==> config.mk <==
export PLATFORM = ihp-sg13g2
export DESIGN_NAME = rf_wb_arbiter
export DESIGN_NICKNAME = d
export VERILOG_FILES = /design/src/rtl/rf_wb_arbiter.sv
export SDC_FILE = /design/constraint.sdc
export NUM_CORES = 1
export LEC_CHECK = 0
export ABC_AREA = 1
export BUFFER_PORTS_ARGS = -buffer_cell sg13g2_buf_2
export CORE_UTILIZATION = 40
export DETAILED_ROUTE_END_ITERATION = 8
export GPL_TIMING_DRIVEN = 0
export REMOVE_ABC_BUFFERS = 1
export SLEW_MARGIN = 10
export SYNTH_ARGS = -nofsm -noshare
export SYNTH_HDL_FRONTEND = slang
export SYNTH_SLANG_ARGS = --single-unit
==> constraint.sdc <==
create_clock -name clk -period 0.9 [get_ports clk]
set_input_delay 0.135 -clock clk [delete_from_list [all_inputs] [get_ports clk]]
set_output_delay 0.135 -clock clk [all_outputs]
set_load 0.02 [all_outputs]
==> src/rtl/rf_wb_arbiter.sv <==
// rf_wb_arbiter: merges the ALU stream (A) and the buffered long-latency stream (B) onto the single RF write port;
// optional pending-write scoreboard for decode stalls is built when RF_WB_SCOREBOARD_EN is defined.
// Latency: A or B-FIFO head -> registered RFWrite/rd/rd_WriteData in one cycle, A has priority.
// Backpressure: A never stalls; b_ready = FIFO not full from the registered count (re-opens the cycle after a pop).

module rf_wb_fifo #(
    parameter int WIDTH = 8,
    parameter int DEPTH = 4
) (
    input  logic             clk,
    input  logic             rst,
    input  logic             push,
    input  logic [WIDTH-1:0] push_dat,
    input  logic             pop,
    output logic [WIDTH-1:0] head_dat,
    output logic             full,
    output logic             empty
);
    localparam int PW = $clog2(DEPTH);

    logic [WIDTH-1:0] mem [DEPTH];
    logic [PW-1:0]    wr_ptr;
    logic [PW-1:0]    rd_ptr;
    logic [PW:0]      count;

    assign full     = (count == (PW+1)'(DEPTH));
    assign empty    = (count == '0);
    assign head_dat = mem[rd_ptr];

    // DEPTH is a power of two, so the pointers wrap by natural overflow.
    always_ff @(posedge clk) begin
        if (rst) begin
            wr_ptr <= '0;
            rd_ptr <= '0;
            count  <= '0;
        end else begin
            if (push) wr_ptr <= wr_ptr + 1'b1;
            if (pop)  rd_ptr <= rd_ptr + 1'b1;
            case ({push, pop})
                2'b10:   count <= count + 1'b1;
                2'b01:   count <= count - 1'b1;
                default: count <= count;
            endcase
        end
    end

    always_ff @(posedge clk) begin
        if (push) mem[wr_ptr] <= push_dat;
    end
endmodule

module rf_wb_arbiter #(
    parameter int DEPTH   = 4,
    parameter int REG_LOG = 5,
    parameter int WORD    = 32
) (
    input  logic               clk,
    input  logic               rst,
    input  logic               a_valid,
    input  logic [REG_LOG-1:0] a_rd,
    input  logic [WORD-1:0]    a_data,
    input  logic               b_valid,
    output logic               b_ready,
    input  logic [REG_LOG-1:0] b_rd,
    input  logic [WORD-1:0]    b_data,
    input  logic               iss_valid,
    input  logic [REG_LOG-1:0] iss_rd,
    input  logic [REG_LOG-1:0] rs0,
    input  logic [REG_LOG-1:0] rs1,
    input  logic [REG_LOG-1:0] rs2,
    output logic               busy0,
    output logic               busy1,
    output logic               busy2,
    output logic               RFWrite,
    output logic [REG_LOG-1:0] rd,
    output logic [WORD-1:0]    rd_WriteData
);
    typedef struct packed {
        logic [REG_LOG-1:0] rd;
        logic [WORD-1:0]    data;
    } wb_ent_t;

    wb_ent_t push_ent;
    wb_ent_t head_ent;
    logic    full;
    logic    empty;
    logic    b_push;
    logic    b_pop;

    assign b_ready  = !full;
    assign b_push   = b_valid && !full;
    assign b_pop    = !a_valid && !empty;
    assign push_ent = {b_rd, b_data};

    rf_wb_fifo #(
        .WIDTH ($bits(wb_ent_t)),
        .DEPTH (DEPTH)
    ) u_fifo (
        .clk      (clk),
        .rst      (rst),
        .push     (b_push),
        .push_dat (push_ent),
        .pop      (b_pop),
        .head_dat (head_ent),
        .full     (full),
        .empty    (empty)
    );

    // r0 entries still occupy a slot and update rd/rd_WriteData, but never write.
    always_ff @(posedge clk) begin
        if (rst) begin
            RFWrite      <= 1'b0;
            rd           <= '0;
            rd_WriteData <= '0;
        end else if (a_valid) begin
            RFWrite      <= (a_rd != '0);
            rd           <= a_rd;
            rd_WriteData <= a_data;
        end else if (b_pop) begin
            RFWrite      <= (head_ent.rd != '0);
            rd           <= head_ent.rd;
            rd_WriteData <= head_ent.data;
        end else begin
            RFWrite      <= 1'b0;
        end
    end

`ifdef RF_WB_SCOREBOARD_EN
    localparam int NREG = 1 << REG_LOG;

    logic [NREG-1:0] busy;
    logic [NREG-1:0] busy_set;
    logic [NREG-1:0] busy_clr;

    always_comb begin
        busy_set = '0;
        busy_clr = '0;
        if (iss_valid && iss_rd != '0) busy_set[iss_rd] = 1'b1;
        if (b_pop)                     busy_clr[head_ent.rd] = 1'b1;
    end

    // Set is applied after clear so a same-edge issue to the popped index stays busy.
    always_ff @(posedge clk) begin
        if (rst) busy <= '0;
        else     busy <= (busy & ~busy_clr) | busy_set;
    end

    assign busy0 = (rs0 != '0) && busy[rs0];
    assign busy1 = (rs1 != '0) && busy[rs1];
    assign busy2 = (rs2 != '0) && busy[rs2];

    a_iss_not_busy: assert property (@(posedge clk) disable iff (rst)
        (iss_valid && iss_rd != '0) |-> !busy[iss_rd]);
    a_alu_not_busy: assert property (@(posedge clk) disable iff (rst)
        (a_valid && a_rd != '0) |-> !busy[a_rd]);
`else
    logic unused_sb;
    assign unused_sb = ^{iss_valid, iss_rd, rs0, rs1, rs2};
    assign busy0 = 1'b0;
    assign busy1 = 1'b0;
    assign busy2 = 1'b0;
`endif
endmodule
== Word level (Yosys, flattened, before mapping) ==
Memories as Yosys holds them, arrays and structs flattened. A register that Yosys moved wholly into a read port is not among the register bits.
Index checks and enable logic that the tools add are counted.

* Bits in writable memories: 148
* Output and inout port bits: 42
* Bits of input ports: 99
* Logic and storage cells: 35
* Register bits: 45
* Memories kept: 1

{| class="wikitable"
|+ Memory list
! name !! depth !! width !! read ports !! clocked after memory_dff !! write ports !! RTL line !! RTL
|-
| u_fifo.mem || 4 || 37 || 1 || 1 || 1 || 21 || <nowiki>logic [WIDTH-1:0] mem [DEPTH];</nowiki>
|}

* Reductions and logical operators: 10
* Add/subtract/negate cells: 4
* Eq/ne operators: 3
* Mux-type cells: 11

{| class="wikitable"
|+ Operators with widths
! operator !! count
|-
| two-way mux 32 bit || 2
|-
| two-way mux 5 bit || 2
|-
| nonzero test 5 bit || 2
|-
| one-hot mux 3 bit (2 select lines) || 1
|-
| adder 2 x 1 -> 2 bit, second input constant || 2
|-
| two-way mux 1 bit || 4
|-
| two-way mux 2 bit || 2
|-
| nonzero test 2 bit || 2
|-
| adder 3 x 1 -> 3 bit, second input constant || 1
|-
| == test 3 bit, second input constant || 1
|-
| logical NOT 1 bit || 3
|-
| logical NOT 3 bit || 1
|-
| subtractor 3 x 1 -> 3 bit, second input constant || 1
|-
| == test 2 x 1 -> 1 bit, second input constant || 1
|-
| == test 2 bit, second input constant || 1
|-
| logical AND 1 bit || 2
|}

== Longest topological paths before layout ==
Gate-level depths: netlist (run 1).

* Word-level depth: 5
* Mapped depth: 10
* Mapped depth without buffers: 9

== Cells and area by module ==
Synthesis (run 1) repeated with hierarchy kept, for this count alone.

* Cell total of the unflattened synthesis: 967
* Area, all modules: 16,370.3 um2

{| class="wikitable"
|+ Modules (own cells, without submodules)
! module !! times used !! area each (um2) !! cells an instance !! seq. area each (um2)
|-
| rf_wb_fifo || 1 || 13,120.3 || 782 || 7,691.2
|-
| rf_wb_arbiter || 1 || 3,250.0 || 185 || 1,861.6
|}

== Worst setup path after synthesis (run 1) ==
No wires, ideal clock.

* Kind: flip-flop to flip-flop
* Start point: register u_fifo.count[0]
* End point: memory u_fifo.mem[2][3] (netlist bit)
* Period minus slack after synthesis: 0.986 ns
* Path slack: -0.086 ns
* Cell stages (with the launch flop): 11
* Arrival: 0.858 ns
* Buffers on the path: 3
* Data required time: 0.772 ns
* Setup time: 0.128 ns
* Cells stage by stage: dfrbpq_1 > nor2_2 > nand2_2 > nand2_2 > inv_2 > nand3_1 > buf_1 > buf_8 > buf_8 > nand2_1 > o21ai_1

* Cells in the longest elaborated chain, start to end: 5

{| class="wikitable"
|+ Ends and longest elaborated chain
! what !! RTL line !! RTL
|-
| from (decl) || 24 || <nowiki>logic [PW:0] count;</nowiki>
|-
| from (signal assigned) || 40 || <nowiki>2'b10: count <= count + 1'b1;</nowiki>
|-
| from (signal assigned) || 41 || <nowiki>2'b01: count <= count - 1'b1;</nowiki>
|-
| from (signal assigned) || 42 || <nowiki>default: count <= count;</nowiki>
|-
| == test 3 bit || 26 || <nowiki>assign full = (count == (PW+1)'(DEPTH));</nowiki>
|-
| logical NOT 1 bit || n/a ||
|-
| named net b_ready || 63 || <nowiki>output logic b_ready,</nowiki>
|-
| logical AND 1 bit || 91 || <nowiki>assign b_push = b_valid && !full;</nowiki>
|-
| two-way mux 1 bit || 48 || <nowiki>if (push) mem[wr_ptr] <= push_dat;</nowiki>
|-
| two-way mux 1 bit (not written as such) || 48 ||
|-
| to (decl) || 21 ||
|}

The timed path passes the listed nets, and every way through them passes these cells.

== Final worst setup path (run 1) ==
* Start point: register u_fifo.count[1]
* End point: memory u_fifo.mem[3][3] (netlist bit)

* Cells in the longest elaborated chain, start to end: 5

{| class="wikitable"
|+ Ends and longest elaborated chain
! what !! RTL line
|-
| == test 3 bit || 26
|-
| logical NOT 1 bit || 91
|-
| logical AND 1 bit || 91
|-
| two-way mux 1 bit || 48
|-
| two-way mux 1 bit (not written as such) || 48
|}

No other way between the ends.

==> results.md, run 1 <==
- WHS: 0.000225 ns
- Reg area: 9560 µm²
- Yosys Warn Count: 1
- Cell taking the most area after synthesis: dfrbpq_1
- Status: complete, but fails checks
- Area grow syn2layout: 60.5%
- Gate power share: 19.4%
- Iter 0 DRT Violations: 517
- Initial antenna violation count: 1
- Max-slew violations: 0
- Fillers: 1,859
- Antenna Cells: 0
- Slew Limit Headroom: 88.0%
- WP buf/inv: 4
- Count leader, synth: o21ai_1
- Top area cells in the synthesized netlist: dfrbpq_1 58%, o21ai_1 14%, nand2_1 9.4%
- Final worst slack: -0.344 ns
- Fin. Hold Viols: 0
- Switching Share: 21.2%
- Number of top-level pins: 141
- Total Die Area: 56,900 µm²
- ANT nets after route: 0
- DR DRC count: 0
- Skew final: 0.0199 ns
- Top cell by count, worst path: nand2_2
- Maximum vdd drop: 24.5 mV
- Via density: 5.56
- CP delay by family, top: simple AND/OR/NAND/NOR gates
- FF+latch count, synth: 195
- Worst reg-to-reg setup slack: -0.34 ns
- DRT Wirelength: 42.4 mm
- First-pass GRT wire length: 61.3 mm
- Pre-CTS setup slack: -1.08 ns
- Clock share of power: 28.2%
- Number of detailed-route iterations in the first pass: 5
- Synth top area share: 57.6%
- Top cells by count, synth: 248 x o21ai_1, 214 x nand2_1, 195 x dfrbpq_1
- Netlist cell types: 27
- RSZ-0062 raised after global routing: true
- Slew of the pin with the lowest slew margin: 0.302 ns
- Failing checks: max-fanout violations, negative setup slack
- Worst setup EP type: register
- Seq pwr share: 52.5%
- CP required: 1.13 ns
- Port Buf Inserts: 116
- Critical Path Max Stage Delay: 0.19 ns
- Cts bufs inserted: 49
- Highest clock rate: 804 MHz
- WL Metal2: 23.0 mm
- WL Metal3: 17.7 mm
- Vias in the first global route: 8,831
- Setup TNS: -40.14 ns
- PD cells: 1080 nW/µm²
- Number of max-cap violations: 0
- Proportion of layout cells with a drive suffix above 1: 28.4%
- Cell Rows: 53
- CTS Root Cell: buf_8
- Post-Synthesis Cells: 1,002
- Maximum level of the CTS H-tree: 5
- DR WL Metal4: 1.80 mm
- Internal: 22.6 mW
- P_leak: 1160 nW
- Post-layout nets: 1,659
- Area occupied by multi-input gates: 6010 µm²
- Setup Viol. Count Final: 196
- Clock Path Buffers: 3
- Tot GR Track Use: 9.23%
- Synth Flop Type: dfrbpq_1
- TritonCTS Sinks: 195
- Dpl hpwl: 26.9 mm
- Final period util: 138%
- Well Taps: 0
- Critical-path top delay cell: dfrbpq_2
- Max-fanout violation count: 1
- Gr ovfl total: 0
- Die width: 239 µm
- Core box area: 40,700 µm²
- Initial Util: 40.8%
- Crit start category: register
- Worst-path maximum fanout: 8
- Reg clk slew, reported paths: 0.03 ns
- Worst hold path type: in2reg
- Via count: 8,673
- Maximum number of pins on one net before global-route repair: 17
- TritonCTS clock tree: done
- Mean Syn Cell Area: 16.6 µm²
- Path type of the worst setup path: reg2reg
- Mapped Area: 16,600 µm²
- Final min period: 1.24 ns
- Placer Congestion: 0.496
- Die Ht: 239 µm
- DR WL/cell: 27.2 µm
- NetSw: 6.08 mW
- Critical path arrival: 1.48 ns
- Worst skew pair latency: 0.39 ns
- Seq/Total Area, Yosys: 57.6%
- Worst-path cell chain: nor2_2 -> nand2_2 -> nand2_2 -> nor2_2 -> nand2_2 -> buf_8 -> buf_1 -> buf_8 -> buf_16 -> o21ai_1
==> layer usage <==
metal / up-vias / global-route usage (%) / share of wire [%]
Metal4: 7 / 0.191 / 4.2
Metal5: - / 0 / 0.057
Metal1: 4423 / - / -
Metal2: 3979 / 23.3 / 54
Metal3: 264 / 14.4 / 42
==> through the flow <==
step	instance area, µm²	std cells	utilization, %	total power [mW]
6_report	26600	1561	65.4	28.7
4_1_cts	25000	1527	61.5	27.6
3_3_place_gp	18000	1235	44.2	17.8
3_5_place_dp	18800	1351	46.3	18.1
2_1_floorplan	16900	1119	-	16.8
5_1_grt	26600	1561	65.4	29.7
==> flip-flops by register name (all words and copies together), names as in the netlist, named ones only <==
| register | count |
|---|---|
| u_fifo.mem | 148 |
| u_fifo.wr_ptr | 2 |
| u_fifo.count | 3 |
| rd | 5 |
| rd_WriteData | 32 |
| u_fifo.rd_ptr | 2 |
| RFWrite | 1 |
==> cell type report <==
class	count	area share [%]
Timing Repair Buffer	390	28.6
Inverter	80	1.77
Clock buffer	49	5.65
Clock inverter	3	0.0614
Multi-Input combinational cell	646	22.6
Tie cell	198	5.40
Sequential cell	195	35.9
==> layout by cell type (no fill, tap or decap), types with 60 or more instances in the layout <==
cell,synthesis,layout
nand2_1,214,147
dlygate4sd3_1,0,67
tiehi,1,195
dfrbpq_1,195,190
buf_8,20,77
buf_16,0,99
o21ai_1,248,248
buf_2,26,128
buf_1,17,60
inv_1,77,80
nand2_2,5,72
==> cell families after synthesis <==
logic type      after synthesis  synth area share (%)
buf+inv                     159                  9.09
other cells                   2                0.0875
simple gates                285                  13.0
mux                           1                 0.109
compound gates              359                  20.1
flops                       195                  57.6
xor+xnor                      1                0.0875
==> repair_timing <==
item | in CTS | in global routing
gates resized for setup | 393 | 163
endpoints found under the setup margin | 195 | 196
setup buffers | 68 | 51
pin swaps | 35 | 69
endpoints found under the hold margin | 145 | 1
hold buffers | 66 | 1
==> power groups by stage <==
stage                     Sequential (mW)  Clock, mW  Combinational [mW]
after floorplan                      15.0          0                1.86
after global placement               15.0          0                2.75
after detailed placement             15.0          0                3.05
after CTS                            15.0       8.06                4.57
after global routing                 15.2       8.52                6.02
final                                15.0       8.07                5.55
==> tightest hold or removal path: cells and delay by family <==
family	cells	cell delay (ns)
buf+inv	2	0.14
compound gates	1	0.08
==> path summary, 6_finish.rpt <==
path	to	cells after the start	startpoint
setup reg to reg	u_fifo.mem[3][3]$_DFFE_PP_	10	u_fifo.count[1]$_SDFFE_PP0P_
hold reg to reg	u_fifo.mem[2][18]$_DFFE_PP_	2	u_fifo.mem[2][18]$_DFFE_PP_
setup / recovery	u_fifo.mem[3][3]$_DFFE_PP_	10	u_fifo.count[1]$_SDFFE_PP0P_
hold / removal	u_fifo.mem[2][24]$_DFFE_PP_	3	b_data[24]
No activity file was read; power rests on OpenSTA's default activity.
==> run 2: changes to the inputs <==
ABC_AREA = default   (was 1)
CORE_UTILIZATION = 50   (was 40)
PLACE_DENSITY = 0.76   (was default)
==> results.md, run 2 <==
- Via density: 5.77 (was 5.56)
- Max-fanout violation count: 1 (unchanged)
- Worst r2r path cells: 8 (was 10)
- Final period util: 136% (was 138%)
- Top area cells in the synthesized netlist: dfrbpq_1 59%, mux2_1 17%, mux4_1 8.7% (was dfrbpq_1 58%, o21ai_1 14%, nand2_1 9.4%)
- Slew of the pin with the lowest slew margin: 0.295 ns (was 0.302 ns)
- Placed cells: 955 (was 1,351)
- ANT nets after route: 0 (unchanged)
- Status: complete, but fails checks (unchanged)
- Setup Viol. Count Final: 195 (was 196)
- Vias in the first global route: 7,021 (was 8,831)
- Total Die Area: 46,300 µm² (was 56,900 µm²)
- Design Power: 28.3 mW (was 28.7 mW)
- CP required: 1.15 ns (was 1.13 ns)
- FF+latch count, synth: 195 (unchanged)
- Gr ovfl total: 0 (unchanged)
- Failing checks: max-fanout violations, negative setup slack (unchanged)
- Synth top area share: 58.8% (was 57.6%)
- Final min period: 1.23 ns (was 1.24 ns)
- Commonest non-fill, non-tap cell in the layout: tiehi (was o21ai_1)
- Biggest regs: u_fifo.mem: 148 flops, rd_WriteData: 32 flops, rd: 5 flops (unchanged)
- DR DRC count: 0 (unchanged)
- Well Taps: 0 (unchanged)
- Die width: 215 µm (was 239 µm)
- Maximum level of the CTS H-tree: 5 (unchanged)
- Reg clk slew, reported paths: 0.03 ns (about the same)
- Initial Util: 50.9% (was 40.8%)
- Seq/Total Area, Yosys: 58.8% (was 57.6%)
- Cell taking the most area after synthesis: dfrbpq_1 (unchanged)
- Dpl cell area: 18,400 µm² (was 18,800 µm²)
- Netlist cell types: 34 (was 27)
- First-pass GRT wire length: 52.2 mm (was 61.3 mm)
- Worst hold path type: in2reg (unchanged)
- Path type of the worst setup path: reg2reg (unchanged)
- Mapped Area: 16,200 µm² (was 16,600 µm²)
- Worst-path maximum fanout: 8 (unchanged)
- Critical path arrival: 1.48 ns (about the same)
- Number of max-cap violations: 0 (unchanged)
- Max reg flops: 148 (unchanged)
- Mean Syn Cell Area: 25.9 µm² (was 16.6 µm²)
- DRT Wirelength: 36.6 mm (was 42.4 mm)
- Yosys Warn Count: 1 (unchanged)
- Count leader, synth: dfrbpq_1 (was o21ai_1)
- Skew final: 0.00662 ns (was 0.0199 ns)
- Proportion of layout cells with a drive suffix above 1: 29.1% (was 28.4%)
- Area grow syn2layout: 49.1% (was 60.5%)
- Highest clock rate: 814 MHz (was 804 MHz)
- Synth Flop Type: dfrbpq_1 (unchanged)
- Post-layout nets: 1,253 (was 1,659)
- CTS Root Cell: buf_8 (unchanged)
- DR WL/cell: 31.7 µm (was 27.2 µm)
- Port Buf Inserts: 116 (unchanged)
- Max-slew violations: 0 (unchanged)
- P_leak: 753 nW (was 1160 nW)
- TritonCTS Sinks: 195 (unchanged)
- Die Ht: 215 µm (was 239 µm)
- Core box area: 31,900 µm² (was 40,700 µm²)
- Pre-CTS setup slack: -1.22 ns (was -1.08 ns)
- Via count: 6,661 (was 8,673)
- Clock Path Buffers: 3 (unchanged)
- Placer Congestion: 0.497 (was 0.496)
- Largest Register: u_fifo.mem (unchanged)
- Initial antenna violation count: 0 (was 1)
- Fin. Hold Viols: 0 (unchanged)
- Top cells by count, synth: 195 x dfrbpq_1, 148 x mux2_1, 42 x a21oi_1 (was 248 x o21ai_1, 214 x nand2_1, 195 x dfrbpq_1)
- Cts bufs inserted: 49 (unchanged)
- Number of detailed-route iterations in the first pass: 4 (was 5)
- Cell Rows: 47 (was 53)
- Maximum number of pins on one net before global-route repair: 17 (unchanged)
- Number of top-level pins: 141 (unchanged)
- Fillers: 1,107 (was 1,859)
- TritonCTS clock tree: done (unchanged)
- Maximum vdd drop: 9.85 mV (was 24.5 mV)
- Iter 0 DRT Violations: 370 (was 517)
- RSZ-0062 raised after global routing: true (unchanged)
- Dpl hpwl: 22.6 mm (was 26.9 mm)
- Slew Limit Headroom: 88.2% (was 88.0%)
- Crit start category: register (unchanged)
- Hold Path Stages: 4 (was 3)
- Layout Cell Area excl Fill: 24,200 µm² (was 26,600 µm²)
- Antenna Cells: 0 (unchanged)
- Tot GR Track Use: 10.1% (was 9.23%)
- Worst setup EP type: register (unchanged)
- PD cells: 1170 nW/µm² (was 1080 nW/µm²)
- Post-Synthesis Cells: 627 (was 1,002)
- Most frequent cells in the layout: 195 x tiehi, 190 x dfrbpq_1, 148 x mux2_1, 134 x buf_2, 74 x dlygate4sd3_1 (was 248 x o21ai_1, 195 x tiehi, 190 x dfrbpq_1, 147 x nand2_1, 128 x buf_2)
- Final Non-Filler Cells: 1,155 (was 1,561)
- Final worst slack: -0.328 ns (was -0.344 ns)
- Worst skew pair latency: 0.37 ns (was 0.39 ns)
[run 2: routing by layer]
layer   GRT usage [%]  part of all wire [%]  wire, µm
Metal2           25.6                    55     20200
Metal5              0                 0.060        22
Metal4          0.457                   4.2      1550
Metal3           15.3                    41     14800
[run 2: worst paths after layout]
path | startpoint | slack (ns) | to
worst max-delay path | u_fifo.count[1]$_SDFFE_PP0P_ | -0.33 | u_fifo.mem[3][34]$_DFFE_PP_
worst min-delay path | b_valid | 0.11 | u_fifo.count[2]$_SDFFE_PP0P_
worst max register to register | u_fifo.count[1]$_SDFFE_PP0P_ | -0.33 | u_fifo.mem[3][34]$_DFFE_PP_
worst min register to register | u_fifo.mem[2][35]$_DFFE_PP_ | 0.32 | u_fifo.mem[2][35]$_DFFE_PP_
[run 2: where the power goes]
group	total [mW]	internal (mW)	switching [mW]
clock network	7.99	5.29	2.70
registers	14.9	14.2	0.714
logic	5.48	3.45	2.03
[run 2: layout make-up]
type	count	area, µm²	share of cell area (%)
flip-flops and latches	195	9560	39.5
multi-input cells	339	5920	24.5
repair buffers	333	5560	23.0
clock buffers	49	1500	6.21
tie cells	198	1440	5.94
inverters	38	207	0.855
clock inverters	3	16.3	0.0675
[run 2: logic make-up after synthesis]
family	after synthesis	synth area share, %
flops	195	58.8
mux	185	25.2
buf+inv	91	6.16
compound gates	84	5.97
simple gates	66	3.35
xor+xnor	4	0.358
other cells	2	0.0894
[run 2: critical path, cell delays in order (launching register included)]
cell,delay [ns]
dfrbpq_2,0.21
nor2_2,0.05
a21oi_2,0.12
buf_1,0.10
nand3_1,0.15
buf_2,0.15
buf_16,0.10
buf_16,0.08
mux2_1,0.14
[run 2: repair_timing]
| item | CTS | global route |
|---|---|---|
| gates resized for setup | 253 | 66 |
| hold endpoints to repair | 186 | 0 |
| setup endpoints to repair | 193 | 196 |
| pin swaps | 45 | 32 |
| cloned | 0 | 0 |
| setup buffers | 72 | 19 |
| hold buffers | 74 | 0 |
[run 2: stage by stage]
stage / setup TNS, ns / util (%) / hold slack (ns)
after floorplan: -198.42 / - / 0.188
after global placement: -393.57 / 56.2 / 0.309
after detailed placement: -121.58 / 57.7 / 0.310
after CTS: -31.05 / 74.0 / 0.0667
after global routing: -61.72 / 75.9 / 0.0797
final: -51.91 / 75.9 / 0.111
==> run 3: changes to the inputs <==
PLACE_DENSITY = 0.73   (was 0.76)
clock period = 1.3 ns   (was 0.9 ns; I/O delays follow)
==> results.md, run 3 (synthesized netlist as in run 2, its figures left out) <==
- Commonest non-fill, non-tap cell in the layout: tiehi (unchanged)
- RSZ-0062 raised after global routing: false (was true)
- Clock Path Buffers: 3 (unchanged)
- Max reg flops: 148 (unchanged)
- Maximum vdd drop: 13.2 mV (was 9.85 mV)
- Status: complete, but fails checks (unchanged)
- Area grow syn2layout: 28.7% (was 49.1%)
- Cts bufs inserted: 49 (unchanged)
- Via count: 5,815 (was 6,661)
- Top cell by count, worst path: buf_4 (was buf_16)
- Maximum level of the CTS H-tree: 5 (unchanged)
- Core box area: 31,900 µm² (unchanged)
- Highest clock rate: 819 MHz (was 814 MHz)
- Number of max-cap violations: 0 (unchanged)
- CP required: 1.56 ns (was 1.15 ns)
- Biggest regs: u_fifo.mem: 148 flops, rd_WriteData: 32 flops, rd: 5 flops (unchanged)
- Skew final: 0.00471 ns (was 0.00662 ns)
- Largest Register: u_fifo.mem (unchanged)
- Design Power: 18.2 mW (was 28.3 mW)
- Proportion of layout cells with a drive suffix above 1: 20.6% (was 29.1%)
- Final Non-Filler Cells: 1,047 (was 1,155)
- Final core utilization: 65.5% (was 75.9%)
- Worst skew pair latency: 0.38 ns (was 0.37 ns)
- Final period util: 93.9% (was 136%)
- Final min period: 1.22 ns (was 1.23 ns)
- Iter 0 DRT Violations: 253 (was 370)
- Well Taps: 0 (unchanged)
- ANT nets after route: 0 (unchanged)
- Antenna Cells: 0 (unchanged)
- DR WL/cell: 29.2 µm (was 31.7 µm)
- Worst reg-to-reg setup slack: 0.08 ns (was -0.33 ns)
- Worst setup EP type: register (unchanged)
- Max-slew violations: 0 (unchanged)
- Critical path arrival: 1.48 ns (about the same)
- Path type of the worst setup path: reg2reg (unchanged)
- Die Ht: 215 µm (unchanged)
- Critical-path top delay cell: dfrbpq_2 (unchanged)
- Maximum number of pins on one net before global-route repair: 17 (unchanged)
- Number of top-level pins: 141 (unchanged)
- Setup Viol. Count Final: 0 (was 195)
- Cell Rows: 47 (unchanged)
- Failing checks: max-fanout violations (was max-fanout violations, negative setup slack)
- Die width: 215 µm (unchanged)
- Dpl hpwl: 22.6 mm (about the same)
- Total Die Area: 46,300 µm² (unchanged)
- Max-fanout violation count: 1 (unchanged)
- Worst-path maximum fanout: 8 (unchanged)
- Worst r2r path cells: 8 (unchanged)
- Placed cells: 955 (unchanged)
- Worst-path cell chain: nor2_2 -> a21oi_2 -> buf_1 -> nand3b_1 -> buf_4 -> buf_8 -> buf_4 -> mux2_1 (was nor2_2 -> a21oi_2 -> buf_1 -> nand3_1 -> buf_2 -> buf_16 -> buf_16 -> mux2_1)
- Fin. Hold Viols: 0 (unchanged)
- Worst hold path type: in2reg (unchanged)
- CTS Root Cell: buf_8 (unchanged)
- First-pass GRT wire length: 46.2 mm (was 52.2 mm)
- Via density: 5.55 (was 5.77)
- FF-to-FF Start: u_fifo.count[0]$_SDFFE_PP0P_ (was u_fifo.count[1]$_SDFFE_PP0P_)
- TritonCTS clock tree: done (unchanged)
- DR DRC count: 0 (unchanged)
- Placer Congestion: 0.514 (was 0.497)
- Post-layout nets: 1,145 (was 1,253)
- Reg clk slew, reported paths: 0.03 ns (about the same)
- DRT Wirelength: 30.6 mm (was 36.6 mm)
- Vias in the first global route: 6,418 (was 7,021)
- Critical Path Max Stage Delay: 0.21 ns (about the same)
- Slew Limit Headroom: 88.9% (was 88.2%)
- Gr ovfl total: 0 (unchanged)
- Most frequent cells in the layout: 195 x tiehi, 190 x dfrbpq_1, 148 x mux2_1, 125 x buf_2, 47 x buf_8 (was 195 x tiehi, 190 x dfrbpq_1, 148 x mux2_1, 134 x buf_2, 74 x dlygate4sd3_1)
- RR Endpoint: u_fifo.mem[2][31]$_DFFE_PP_ (was u_fifo.mem[3][34]$_DFFE_PP_)
- Slew of the pin with the lowest slew margin: 0.278 ns (was 0.295 ns)
- TritonCTS Sinks: 195 (unchanged)
- Initial antenna violation count: 0 (unchanged)
- PD cells: 873 nW/µm² (was 1170 nW/µm²)
- Port Buf Inserts: 116 (unchanged)
- Critical path endpoint: u_fifo.mem[2][31]$_DFFE_PP_ (was u_fifo.mem[3][34]$_DFFE_PP_)
- Worst Setup SP: u_fifo.count[0]$_SDFFE_PP0P_ (was u_fifo.count[1]$_SDFFE_PP0P_)
- P_leak: 854 nW (was 753 nW)
- WHS: 0.0185 ns (was 0.111 ns)
- Initial Util: 50.9% (unchanged)
- Number of detailed-route iterations in the first pass: 4 (unchanged)
- Crit start category: register (unchanged)
- Tot GR Track Use: 8.87% (was 10.1%)
-- run 3: cell count changes in the layout (fill, tap and decap cells not counted), sizes merged --
cell	change
dlygate4sd3	-43
buf	-65
-- run 3: routing by layer --
layer | wire length, µm | global-route usage [%] | share of wire, % | vias to the layer above
Metal1 | - | - | - | 3124
Metal2 | 16600 | 21.8 | 54 | 2622
Metal3 | 13600 | 14.4 | 45 | 67
Metal4 | 361 | 0 | 1.2 | 2
Metal5 | 9 | 0 | 0.029 | -
-- run 3: how the worst min path moves through the flow --
stage          cells after the start  slack [ns]                         from                             to
6_report                           3        0.02                   a_data[30]  rd_WriteData[30]$_SDFFE_PP0P_
5_1_grt                            3       0.004                   a_data[30]  rd_WriteData[30]$_SDFFE_PP0P_
4_1_cts                            3       0.001                   a_data[30]  rd_WriteData[30]$_SDFFE_PP0P_
3_5_place_dp                       1        0.31  u_fifo.mem[0][19]$_DFFE_PP_    u_fifo.mem[0][19]$_DFFE_PP_
3_3_place_gp                       1        0.31  u_fifo.mem[1][35]$_DFFE_PP_    u_fifo.mem[1][35]$_DFFE_PP_
2_1_floorplan                      1        0.25                          rst             RFWrite$_SDFF_PP0_
-- run 3: area by class of cell --
cell class | count | area (µm²)
timing repair buffer | 225 | 2490
multi-input combinational | 339 | 5680
tie | 198 | 1440
sequential | 195 | 9560
inverter | 38 | 207
clock buffer | 49 | 1500
clock inverter | 3 | 16.3
fill | 1433 | 11000
-- run 3: report_power, final --
| group | switching, mW | internal, mW |
|---|---|---|
| Combinational | 1.04 | 1.46 |
| Clock | 1.83 | 3.66 |
| Sequential | 0.443 | 9.80 |
-- run 3: worst max-delay path: cells and delay by family (launching register included) --
kind,cells,cell delay (ns)
mux,1,0.18
simple gates,2,0.15
buf+inv,4,0.45
compound gates,1,0.12
flops,1,0.21
-- run 3: metrics by stage --
stage | area [µm²] | TNS (ns) | worst slack [ns]
after floorplan | 16900 | -121.62 | -0.813
after global placement | 17900 | -310.24 | -2.30
after detailed placement | 18400 | -49.54 | -0.882
after CTS | 20700 | 0 | 0.00256
after global routing | 20900 | 0 | 0.00822
final | 20900 | 0 | 0.0787
-- run 3: repair_timing --
| action | CTS | global route |
|---|---|---|
| pin swaps | 2 | 1 |
| hold buffers | 31 | 0 |
| gates resized for setup | 63 | 21 |
| endpoints found under the setup margin | 177 | 82 |
| endpoints found under the hold margin | 31 | 0 |
| setup buffers | 10 | 4 |
